$ cat config.mk
export PLATFORM = asap7
export DESIGN_NAME = risc_control_unit
export DESIGN_NICKNAME = d
export VERILOG_FILES = /design/src/rtl/risc_control_unit.sv
export SDC_FILE = /design/constraint.sdc
export NUM_CORES = 1
export LEC_CHECK = 0
export BUFFER_PORTS_ARGS = -buffer_cell BUFx2_ASAP7_75t_R
export CORE_UTILIZATION = 23
export CORNER = WC
export DETAILED_ROUTE_END_ITERATION = 7
export PLACE_DENSITY_LB_ADDON = 0.15
export SLEW_MARGIN = 20
export SYNTH_ARGS = -nofsm -noshare
export SYNTH_HDL_FRONTEND = slang
export SYNTH_SLANG_ARGS = --single-unit
$ cat constraint.sdc
# times in ps, capacitances in fF
create_clock -name clk -period 660 [get_ports clk]
set_clock_uncertainty 20 [all_clocks]
set_input_delay 132 -clock clk [delete_from_list [all_inputs] [get_ports clk]]
set_output_delay 132 -clock clk [all_outputs]
set_load 0.5 [all_outputs]
$ cat src/rtl/risc_control_unit.sv
// risc_control_unit: hardwired Moore sequencer driving single-bus RISC datapath strobes
module risc_control_unit #(
    parameter int NUM_GPR      = 16,
    parameter int ALU_OP_W     = 4,
    parameter int MEM_WAIT_MAX = 15
) (
    input  logic                clk,
    input  logic                reset_n,
    input  logic [31:0]         ir,
    input  logic                mem_ready,
    output logic [NUM_GPR-1:0]  gpr_in,
    output logic [NUM_GPR-1:0]  gpr_out,
    output logic                pc_out,
    output logic                pc_in,
    output logic                inc_pc,
    output logic                ir_in,
    output logic                y_in,
    output logic                z_in,
    output logic                z_low_out,
    output logic                z_high_out,
    output logic                hi_in,
    output logic                lo_in,
    output logic                mar_in,
    output logic                mdr_in,
    output logic                mdr_out,
    output logic                read,
    output logic [ALU_OP_W-1:0] alu_op,
    output logic                instr_done,
    output logic                illegal_op,
    output logic                halted,
    output logic                mem_fault
);
    localparam int CW = $clog2(MEM_WAIT_MAX + 1);
    localparam logic [ALU_OP_W-1:0] ALU_ADD = ALU_OP_W'(2);

    typedef enum logic [3:0] {IDLE, T0, T1, T1W, T2, T3, T4, T5, T6, HALT} state_t;
    typedef enum logic [2:0] {K_R, K_MD, K_NN, K_NOP, K_HALT, K_ILL} kind_t;

    state_t              state, state_nx;
    kind_t               kind;
    logic [ALU_OP_W-1:0] op;
    logic [CW-1:0]       wait_cnt, wait_cnt_nx;
    logic                fault_set;
    logic [NUM_GPR-1:0]  oh_ra, oh_rb, oh_rc;
    logic                unused_bits;

    assign oh_ra       = NUM_GPR'(1) << ir[26:23];
    assign oh_rb       = NUM_GPR'(1) << ir[22:19];
    assign oh_rc       = NUM_GPR'(1) << ir[18:15];
    assign unused_bits = ^ir[14:0];

    // state, fetch-wait counter and sticky fault flag
    always_ff @(posedge clk or negedge reset_n) begin
        if (!reset_n) begin
            state     <= IDLE;
            wait_cnt  <= '0;
            mem_fault <= 1'b0;
        end else begin
            state    <= state_nx;
            wait_cnt <= wait_cnt_nx;
            if (fault_set) mem_fault <= 1'b1;
        end
    end

    // opcode class and ALU operation selected by the instruction
    always_comb begin
        kind = K_ILL;
        op   = '0;
        case (ir[31:27])
            5'b00011: begin kind = K_R;    op = ALU_OP_W'(2);  end
            5'b00100: begin kind = K_R;    op = ALU_OP_W'(3);  end
            5'b00101: begin kind = K_R;    op = ALU_OP_W'(4);  end
            5'b00110: begin kind = K_R;    op = ALU_OP_W'(5);  end
            5'b00111: begin kind = K_R;    op = ALU_OP_W'(6);  end
            5'b01000: begin kind = K_R;    op = ALU_OP_W'(7);  end
            5'b01001: begin kind = K_R;    op = ALU_OP_W'(0);  end
            5'b01010: begin kind = K_R;    op = ALU_OP_W'(1);  end
            5'b01110: begin kind = K_MD;   op = ALU_OP_W'(8);  end
            5'b01111: begin kind = K_MD;   op = ALU_OP_W'(9);  end
            5'b10000: begin kind = K_NN;   op = ALU_OP_W'(10); end
            5'b10001: begin kind = K_NN;   op = ALU_OP_W'(11); end
            5'b11010: kind = K_NOP;
            5'b11011: kind = K_HALT;
            default:  kind = K_ILL;
        endcase
    end

    // next state and Moore strobes for the current step
    always_comb begin
        state_nx    = state;
        wait_cnt_nx = wait_cnt;
        fault_set   = 1'b0;
        gpr_in      = '0;
        gpr_out     = '0;
        pc_out      = 1'b0;
        pc_in       = 1'b0;
        inc_pc      = 1'b0;
        ir_in       = 1'b0;
        y_in        = 1'b0;
        z_in        = 1'b0;
        z_low_out   = 1'b0;
        z_high_out  = 1'b0;
        hi_in       = 1'b0;
        lo_in       = 1'b0;
        mar_in      = 1'b0;
        mdr_in      = 1'b0;
        mdr_out     = 1'b0;
        read        = 1'b0;
        alu_op      = '0;
        instr_done  = 1'b0;
        illegal_op  = 1'b0;
        halted      = 1'b0;
        case (state)
            IDLE: state_nx = T0;
            T0: begin
                pc_out   = 1'b1;
                mar_in   = 1'b1;
                inc_pc   = 1'b1;
                z_in     = 1'b1;
                alu_op   = ALU_ADD;
                state_nx = T1;
            end
            T1: begin
                z_low_out = 1'b1;
                pc_in     = 1'b1;
                read      = 1'b1;
                mdr_in    = 1'b1;
                if (mem_ready) state_nx = T2;
                else begin
                    state_nx    = T1W;
                    wait_cnt_nx = CW'(1);
                end
            end
            T1W: begin
                read   = 1'b1;
                mdr_in = 1'b1;
                if (mem_ready) state_nx = T2;
                else if (wait_cnt == CW'(MEM_WAIT_MAX)) begin
                    fault_set = 1'b1;
                    state_nx  = HALT;
                end else wait_cnt_nx = wait_cnt + CW'(1);
            end
            T2: begin
                mdr_out  = 1'b1;
                ir_in    = 1'b1;
                state_nx = T3;
            end
            T3: begin
                if (kind == K_R || kind == K_MD) begin
                    gpr_out  = (kind == K_MD) ? oh_ra : oh_rb;
                    y_in     = 1'b1;
                    state_nx = T4;
                end else if (kind == K_NN) begin
                    gpr_out  = oh_rb;
                    alu_op   = op;
                    z_in     = 1'b1;
                    state_nx = T4;
                end else begin
                    instr_done = 1'b1;
                    illegal_op = (kind == K_ILL);
                    state_nx   = (kind == K_HALT) ? HALT : T0;
                end
            end
            T4: begin
                if (kind == K_NN) begin
                    z_low_out  = 1'b1;
                    gpr_in     = oh_ra;
                    instr_done = 1'b1;
                    state_nx   = T0;
                end else begin
                    gpr_out  = (kind == K_MD) ? oh_rb : oh_rc;
                    alu_op   = op;
                    z_in     = 1'b1;
                    state_nx = T5;
                end
            end
            T5: begin
                z_low_out = 1'b1;
                if (kind == K_MD) begin
                    lo_in    = 1'b1;
                    state_nx = T6;
                end else begin
                    gpr_in     = oh_ra;
                    instr_done = 1'b1;
                    state_nx   = T0;
                end
            end
            T6: begin
                z_high_out = 1'b1;
                hi_in      = 1'b1;
                instr_done = 1'b1;
                state_nx   = T0;
            end
            HALT:    halted = 1'b1;
            default: state_nx = IDLE;
        endcase
    end
endmodule

==> impl_results.md, run 1 <==
- Sw Pwr: 0.0529 mW
- Clk pwr share: 9.7%
- Most frequent cells in the layout: 89 x BUFx2, 45 x AND3x1, 26 x AND4x1
- Synthesized area: 28.1 sq um
- Slowest Stage Delay on Critical Path: 67 ps
- CTS root buffer: BUFx4
- Share of layout cells above drive strength 1: 46.6%
- Most Crowded Layer GR: M2
- Seq pwr share: 21.0%
- Fin crit share: 96.9%
- Post-Route Setup TNS: 0 ps
- GRT Overall Usage: 6.06%
- CP max stage cell: OR3x1
- Critical R2R Launch: state[2]
- Slew Limit Headroom: 69.1%
- Post-layout minimum cycle time: 640 ps
- Wire length per cell: 2.10 microns
- CTS buffer count: 3
- Endpoint class of the critical path: output pin
- Core area: 119 sq um
- Setup WS pre-CTS: 20.8 ps
- Maximum clock frequency: 1.56 GHz
- Clock latency on the worst-skew pair: 67 ps
- Worst VDD drop: 2.05 mV
- Final setup fails: 0
- Total wire length: 883 microns
- Pwr dens: 3480 nW/um^2
- WL M4: 67 microns
- Synth top area share: 14.0%
- Max cap viols: 0
- Crit path launch type: input port
- Setup crit start: ir[28]
- # diodes: 0
- Register-to-register setup slack: 238 ps
- CTS tree: done
- Most common cell after layout, fill and taps aside: BUFx2
- Internal: 0.0682 mW
- Ports: 89
- Clock sinks: 9
- Die width: 13.0 microns
- Top cell by count, worst path: BUFx2
- Vias in the first global route: 2636
- RSZ-0062 raised after global routing: false
- Final HPWL from detailed placement: 706 microns
- Design Power: 0.122 mW
- Crit path kind: in2out
- Avg Cell Area, Syn: 0.103 sq um
- CP Cell Sequence: BUFx2, NAND2x1, OR3x1, BUFx2, AO22x1, AO32x1, AO21x1, BUFx2
- Global-route wire length before repair: 1340 microns
- M3 global-route usage: 11.9%
- Largest net degree at the start of global routing: 18
- Via count: 2852
- Fin cells: 421
- R2R depth: 6
- Core Util, Final: 29.4%
- CP Capture Point: gpr_out[1]
- Final setup margin: 20.2 ps
- CTS clk-pin slew, worst paths: 21 ps
- Netlist cell types: 33
- FILL cells: 661
- Synth Register Bits: 9
- Clock buffer depth: 2
- GR M4 Demand/Resource: 1.45%
- Async SR Flop Fraction: 100%
- Via-to-Cell Ratio: 6.77
- Slew Limit Fails: 0
- Power share of the combinational group: 69.4%
- Final ANT Viol Nets: 0
- Fin nets: 377
- Crit path max fanout: 11
- YS warnings: 1
- Register area share after synthesis: 12.2%
- P_leak: 470 nW
- Worst endpoint required time: 508 ps
- Leading area contributor after synthesis: AND3x1
- Wire length on M3: 410 microns
- Outcome: finished, final reports clean
- Worst Max-Slew Pin Slew: 98.9 ps
- M2 Use GR: 15.1%
- Row count: 40
- Final hold vios: 0
- Switch share: 43.5%
- Port buffer count: 73
- CTS Hold Buffers Added: 0
- Worst r2r dst: wait_cnt[1]
- Gpl congestion: 0.541
- Remaining DRCs: 0
- Initial drt markers: 99
- Synth-to-Final Area Change: 24.5%
- H-tree depth: 1
- Die Height: 13.0 microns
- Placed insts: 415
- Initial Util: 23.6%
- Synth top area cells: AND3x1 14%, DFFASRHQNx1 12%, AND4x1 9.8%
- Die area: 170 sq um
- Hold Crit Class: in2async
- Syn Inst Count: 272
- Worst EP arrival: 488 ps
- Wl on M2: 379 microns
- Pre-antenna DRT Iters: 3
- Most common flop cell mapped by yosys: DFFASRHQNx1
- Grt ovf: 0
-- metrics by stage --
stage	hold slack, ps	cell area (sq um)
2_1_floorplan	57.8	28.4
3_3_place_gp	61.9	34.4
3_5_place_dp	62.2	34.4
4_1_cts	44.0	34.9
5_1_grt	44.0	34.9
6_report	43.9	34.9
-- layout make-up --
type	count	area (sq um)	share of cell area (%)
inverters	22	1.05	3.01
well taps	80	2.33	6.68
multi-input cells	209	20.9	60.0
repair buffers	88	6.42	18.4
tie cells	9	0.394	1.13
flip-flops and latches	9	3.41	9.77
clock buffers	4	0.379	1.09
-- metal layers --
layer,vias up,share of wire (%)
M7,-,0
M4,44,7.6
M2,1533,43
M5,0,2.8
M3,151,46
M1,1124,-
M6,0,0
-- worst max-delay path, delay by kind of cell --
family / cells / cell delay, ps
buffers and inverters: 3 / 131
and+or+nand+nor: 2 / 92
AOI/OAI and AO/OA: 3 / 130
-- timing repair --
action,4_1_cts,5_1_grt
gates resized for setup,0,2
setup endpoints to repair,4,6
setup buffers,2,0
-- logic make-up after synthesis --
group / count (synthesis) / share of synthesized area, %
XOR/XNOR: 3 / 1.72
AO/OA/AOI/OAI: 64 / 26.5
AND/OR/NAND/NOR: 142 / 46.4
flip-flops: 9 / 12.2
other: 1 / 0.156
buffers and inverters: 53 / 13.1
-- how the worst min path moves through the flow --
stage,end,startpoint,cells past startpoint
floorplan,mem_fault,mem_fault,1
global placement,mem_fault,mem_fault,1
detailed placement,mem_fault,mem_fault,1
CTS,mem_fault,reset_n,1
global route,mem_fault,reset_n,1
finish,mem_fault,reset_n,1
-- sequential cells by signal, summed over array words and instances, names as in the netlist --
register and count:
state 4, wait_cnt 4, mem_fault 1
-- synth_stat cells (2+ instances only) --
master	count
AND3x1	45
AND4x1	27
AND2x2	24
INVx1	19
OA21x2	18
BUFx2	17
NOR2x1	16
AO21x1	14
AO221x1	11
BUFx3	11
OR3x1	10
DFFASRHQNx1	9
NAND2x1	8
OA211x2	5
OR2x2	5
AO222x2	4
OAI21x1	4
AOI21x1	3
BUFx6f	3
OR4x1	3
AO22x1	2
INVx2	2
XOR2x2	2
-- power by group through the flow --
stage                     Clock [mW]  Combinational (mW)  Sequential, mW
final                         0.0118              0.0844          0.0255
after global routing          0.0124              0.0895          0.0260
after CTS                     0.0119              0.0848          0.0254
after detailed placement           0              0.0826          0.0261
after global placement             0              0.0827          0.0260
after floorplan                    0              0.0729          0.0238
No activity file was read; power rests on OpenSTA's default activity.
==> run 2: changes to the inputs <==
--- a/config.mk
+++ b/config.mk
@@ -5,10 +5,11 @@
 export SDC_FILE = /design/constraint.sdc
 export NUM_CORES = 1
 export LEC_CHECK = 0
-export BUFFER_PORTS_ARGS = -buffer_cell BUFx2_ASAP7_75t_R
+export CORE_MARGIN = 1.5
 export CORE_UTILIZATION = 23
 export CORNER = WC
 export DETAILED_ROUTE_END_ITERATION = 7
+export DONT_BUFFER_PORTS = 1
 export PLACE_DENSITY_LB_ADDON = 0.15
 export SLEW_MARGIN = 20
 export SYNTH_ARGS = -nofsm -noshare
==> impl_results.md, run 2 (same netlist as run 1, synthesis figures left out) <==
- Via-to-Cell Ratio: 7.54
- Row count: 40
- R2R depth: 6
- Final setup fails: 0
- Ports: 89
- Total wire length: 891 microns
- Fin cells: 339
- Clock buffer depth: 2
- Share of layout cells above drive strength 1: 29.0%
- Maximum clock frequency: 1.56 GHz
- CTS Hold Buffers Added: 0
- Sw Pwr: 0.0463 mW
- Area of the multi-input gates: 20.9 sq um
- Worst r2r dst: wait_cnt[1]
- Setup WS pre-CTS: 89.7 ps
- Clk pwr share: 11.3%
- Design Power: 0.104 mW
- Outcome: finished, final reports clean
- Switch share: 44.5%
- FILL cells: 569
- Sequential Area: 3.41 sq um
- Worst EP arrival: 488 ps
- Die Height: 14.0 microns
- Vias in the first global route: 2226
- P_leak: 331 nW
- CTS buffer count: 3
- Remaining DRCs: 0
- Hold Crit Class: in2async
- Synth-to-Final Area Change: 3.12%
- H-tree depth: 1
- Most common cell after layout, fill and taps aside: AND3x1
- Die area: 197 sq um
- Worst VDD drop: 1.76 mV
- # diodes: 0
- Port buffer count: 0
- Wire length on M3: 384 microns
- Power share of the combinational group: 63.7%
- CTS tree: done
- Worst endpoint required time: 508 ps
- CTS clk-pin slew, worst paths: 21 ps
- Max cap viols: 0
- Clock latency on the worst-skew pair: 67 ps
- Endpoint class of the critical path: output pin
- Core area: 119 sq um
- Worst Max-Slew Pin Slew: 118 ps
- Pwr dens: 3600 nW/um^2
- Final ANT Viol Nets: 0
- Setup bufs post-CTS: 0
- Wire length per cell: 2.63 microns
- Most frequent cells in the layout: 45 x AND3x1, 27 x AND4x1, 24 x AND2x2
- Cts repair resizes: 0
- WL M4: 130 microns
- RSZ-0062 raised after global routing: false
- CTS root buffer: BUFx4
- Via count: 2557
- Final setup margin: 19.5 ps
- Critical R2R Launch: state[3]
- Register-to-register setup slack: 223 ps
- CP Capture Point: gpr_out[7]
- Core Util, Final: 24.3%
- Grt ovf: 0
- Biggest regs: state: 4 flops, wait_cnt: 4 flops, mem_fault: 1 flops
- Initial drt markers: 83
- Setup crit start: state[1]
- Placed insts: 335
- Die width: 14.0 microns
- Largest net degree at the start of global routing: 21
- Seq pwr share: 24.9%
- Internal: 0.0574 mW
- Post-layout minimum cycle time: 640 ps
- Fin crit share: 97.0%
- Post-Route Setup TNS: 0 ps
- Final HPWL from detailed placement: 717 microns
- Wl on M2: 313 microns
- Crit path launch type: flip-flop
- Gpl congestion: 0.533
- Pre-antenna DRT Iters: 3
- Clock sinks: 9
- GRT Overall Usage: 5.16%
- Initial Util: 23.6%
- Crit path kind: reg2out
- Slew Limit Headroom: 63.0%
- Global-route wire length before repair: 1290 microns
- Final hold vios: 0
- Crit path max fanout: 10
- Fin nets: 295
- Slew Limit Fails: 0
## run 2: cell types whose count changed in the layout (fill, tap and decap cells not counted), sizes merged
cell	change
BUF	-82
## run 2: through the flow
stage / hold slack (ps) / area (sq um)
after floorplan: 57.8 / 28.4
final: 10.7 / 28.9
after global placement: 60.6 / 28.5
after global routing: 8.59 / 28.9
after detailed placement: 61.3 / 28.5
after CTS: 10.1 / 28.9
## run 2: cell type report
type	instances	share of cell area (%)
timing repair buffer	6	1.56
tie	9	1.36
sequential	9	11.8
inverter	22	3.58
clock buffer	4	1.31
multi-input combinational	209	72.3
tap	80	8.06
## run 2: routing by layer
metal | global-route usage (%) | share of wire [%] | vias up
M7 | 0 | 0 | -
M4 | 3.17 | 15 | 50
M2 | 11.0 | 35 | 1359
M6 | 0 | 0 | 0
M5 | 1.73 | 7.1 | 0
M1 | - | - | 960
M3 | 9.48 | 43 | 188
## run 2: power by group through the flow
stage          combinational (mW)  clock [mW]  sequential (mW)
5_1_grt                    0.0709      0.0124           0.0265
3_3_place_gp               0.0673           0           0.0262
6_report                   0.0663      0.0118           0.0259
3_5_place_dp               0.0671           0           0.0263
4_1_cts                    0.0672      0.0120           0.0260
2_1_floorplan              0.0729           0           0.0238
## run 2: how the worst min path moves through the flow
| stage | start | to | slack (ps) | depth (start not counted) |
|---|---|---|---|---|
| after detailed placement | mem_fault | mem_fault | 61 | 1 |
| after global placement | mem_fault | mem_fault | 61 | 1 |
| final | reset_n | wait_cnt[0] | 11 | 0 |
| after floorplan | mem_fault | mem_fault | 58 | 1 |
| after global routing | reset_n | wait_cnt[0] | 9 | 0 |
| after CTS | reset_n | wait_cnt[0] | 10 | 0 |
## run 2: critical path, cell delays in order, from the launching register on
cell and delay, ps:
DFFASRHQNx1 114, BUFx2 55, AND4x1 64, AND2x2 58, OR3x1 59, AO222x2 69
==> run 3: changes to the inputs <==
==> constraint.sdc (replaced) <==
# times in ps, capacitances in fF
create_clock -name clk -period 660 [get_ports clk]
set_clock_uncertainty 20 [all_clocks]
set_input_delay 33 -clock clk [delete_from_list [all_inputs] [get_ports clk]]
set_output_delay 33 -clock clk [all_outputs]
set_load 0.5 [all_outputs]
==> impl_results.md, run 3 (same netlist as run 1, synthesis figures left out) <==
- CTS tree: done
- Slew Limit Headroom: 36.2%
- CTS buffer count: 3
- Crit path launch type: flip-flop
- Internal: 0.0563 mW
- Row count: 40
- Power share of the combinational group: 60.3%
- Hold_sp: ir[27]
- Clock latency on the worst-skew pair: 68 ps
- # diodes: 0
- Sw Pwr: 0.0470 mW
- Final HPWL from detailed placement: 705 microns
- Worst r2r dst: state[1]
- Most frequent cells in the layout: 45 x AND3x1, 27 x AND4x1, 24 x AND2x2
- Via count: 2618
- Vias in the first global route: 2197
- Crit path max fanout: 10
- Most common cell after layout, fill and taps aside: AND3x1
- Final ANT Viol Nets: 0
- Post-Route Setup TNS: 0 ps
- Critical R2R Launch: state[2]
- Share of layout cells above drive strength 1: 29.0%
- Hold Path Cell Cnt: 3
- H-tree depth: 1
- Final setup fails: 0
- Initial Util: 23.6%
- Area of the multi-input gates: 20.9 sq um
- Placed insts: 330
- Max cap viols: 0
- Crit path kind: reg2out
- R2R depth: 5
- Outcome: finished, final reports clean
- Final hold vios: 0
- Fin nets: 295
- Clock buffer depth: 2
- Clk pwr share: 11.9%
- CTS root buffer: BUFx4
- Slowest Stage Delay on Critical Path: 134 ps
- Maximum clock frequency: 1.77 GHz
- CTS clk-pin slew, worst paths: 23 ps
- Core area: 119 sq um
- Endpoint class of the critical path: output pin
- Switch share: 45.3%
- Grt ovf: 0
- Worst EP arrival: 511 ps
- Die Height: 14.0 microns
- Initial drt markers: 103
- Via-to-Cell Ratio: 7.72
- Placement Cell Area: 28.2 sq um
- Die area: 197 sq um
- Fin area: 28.9 sq um
- Fin cells: 339
- Seq pwr share: 27.8%
- CP Cell Sequence: INVx2, AND4x1, OA211x2, OA21x2, AO221x1
- Slew Limit Fails: 0
- Wire length per cell: 2.62 microns
- Setup WS pre-CTS: 174 ps
- FILL cells: 583
- Global-route wire length before repair: 1280 microns
- Biggest regs: state: 4 flops, wait_cnt: 4 flops, mem_fault: 1 flops
- Ports: 89
- Largest net degree at the start of global routing: 21
- RSZ-0062 raised after global routing: false
- Pwr dens: 3580 nW/um^2
- Register-to-register setup slack: 200 ps
- Pre-antenna DRT Iters: 3
- Worst endpoint required time: 607 ps
- Die width: 14.0 microns
- Cts repair resizes: 0
- Port buffer count: 0
- Sequential Area: 3.41 sq um
- Worst Max-Slew Pin Slew: 204 ps
- Total wire length: 888 microns
- P_leak: 329 nW
- Final setup margin: 96.2 ps
- Setup bufs post-CTS: 0
- GRT Overall Usage: 5.12%
- CP top delay family: compound AO/OA/AOI/OAI gates
- CP max stage cell: DFFASRHQNx1
- Gpl congestion: 0.533
- Worst VDD drop: 1.70 mV
- Clock sinks: 9
- Hold Path End: state[3]
- Synth-to-Final Area Change: 3.07%
- Hold Crit Class: in2reg
- Remaining DRCs: 0
- Fin crit share: 85.4%
- Post-layout minimum cycle time: 564 ps
- Buf/Inv on CP: 1
## run 3: power by group through the flow
stage	Sequential (mW)	Combinational (mW)	Clock, mW
detailed placement	0.0292	0.0625	0
floorplan	0.0238	0.0729	0
CTS	0.0289	0.0633	0.0122
global placement	0.0292	0.0624	0
global route	0.0295	0.0668	0.0128
finish	0.0289	0.0625	0.0123
## run 3: stage by stage
step	util (%)	total power, mW	hold slack (ps)
CTS	24.3	0.104	8.89
floorplan	-	0.0968	-15.2
detailed placement	23.7	0.0917	-15.0
global placement	23.7	0.0916	-15.0
global route	24.3	0.109	10.4
finish	24.3	0.104	9.32
## run 3: what timing repair did
item	CTS	global route
setup endpoints to repair	0	0
hold buffers	5	0
endpoints found under the hold margin	15	0
## run 3: cell type report
type,instances,share of cell area [%]
clock buffers,4,1.31
flip-flops and latches,9,11.8
well taps,80,8.07
multi-input cells,209,72.4
tie cells,9,1.36
inverters,22,3.58
repair buffers,6,1.51
## run 3: worst max path at each step
| stage | start | endpoint | cells after the start |
|---|---|---|---|
| after floorplan | state[1] | gpr_out[14] | 7 |
| after global placement | state[2] | gpr_out[8] | 5 |
| after detailed placement | state[1] | gpr_out[15] | 5 |
| after CTS | state[2] | gpr_out[8] | 5 |
| after global routing | state[2] | gpr_out[8] | 5 |
| final | state[2] | gpr_out[4] | 5 |
## run 3: per-layer routing
metal,wire length [microns],vias up,global-route usage (%)
M5,63,0,1.93
M1,-,960,-
M7,0,-,0
M6,0,0,0
M3,372,204,9.24
M4,120,53,2.71
M2,331,1401,11.3
## run 3: worst min-delay path: stages
cell,delay [ps]
AND4x1,23
AO21x1,30
OA21x2,35
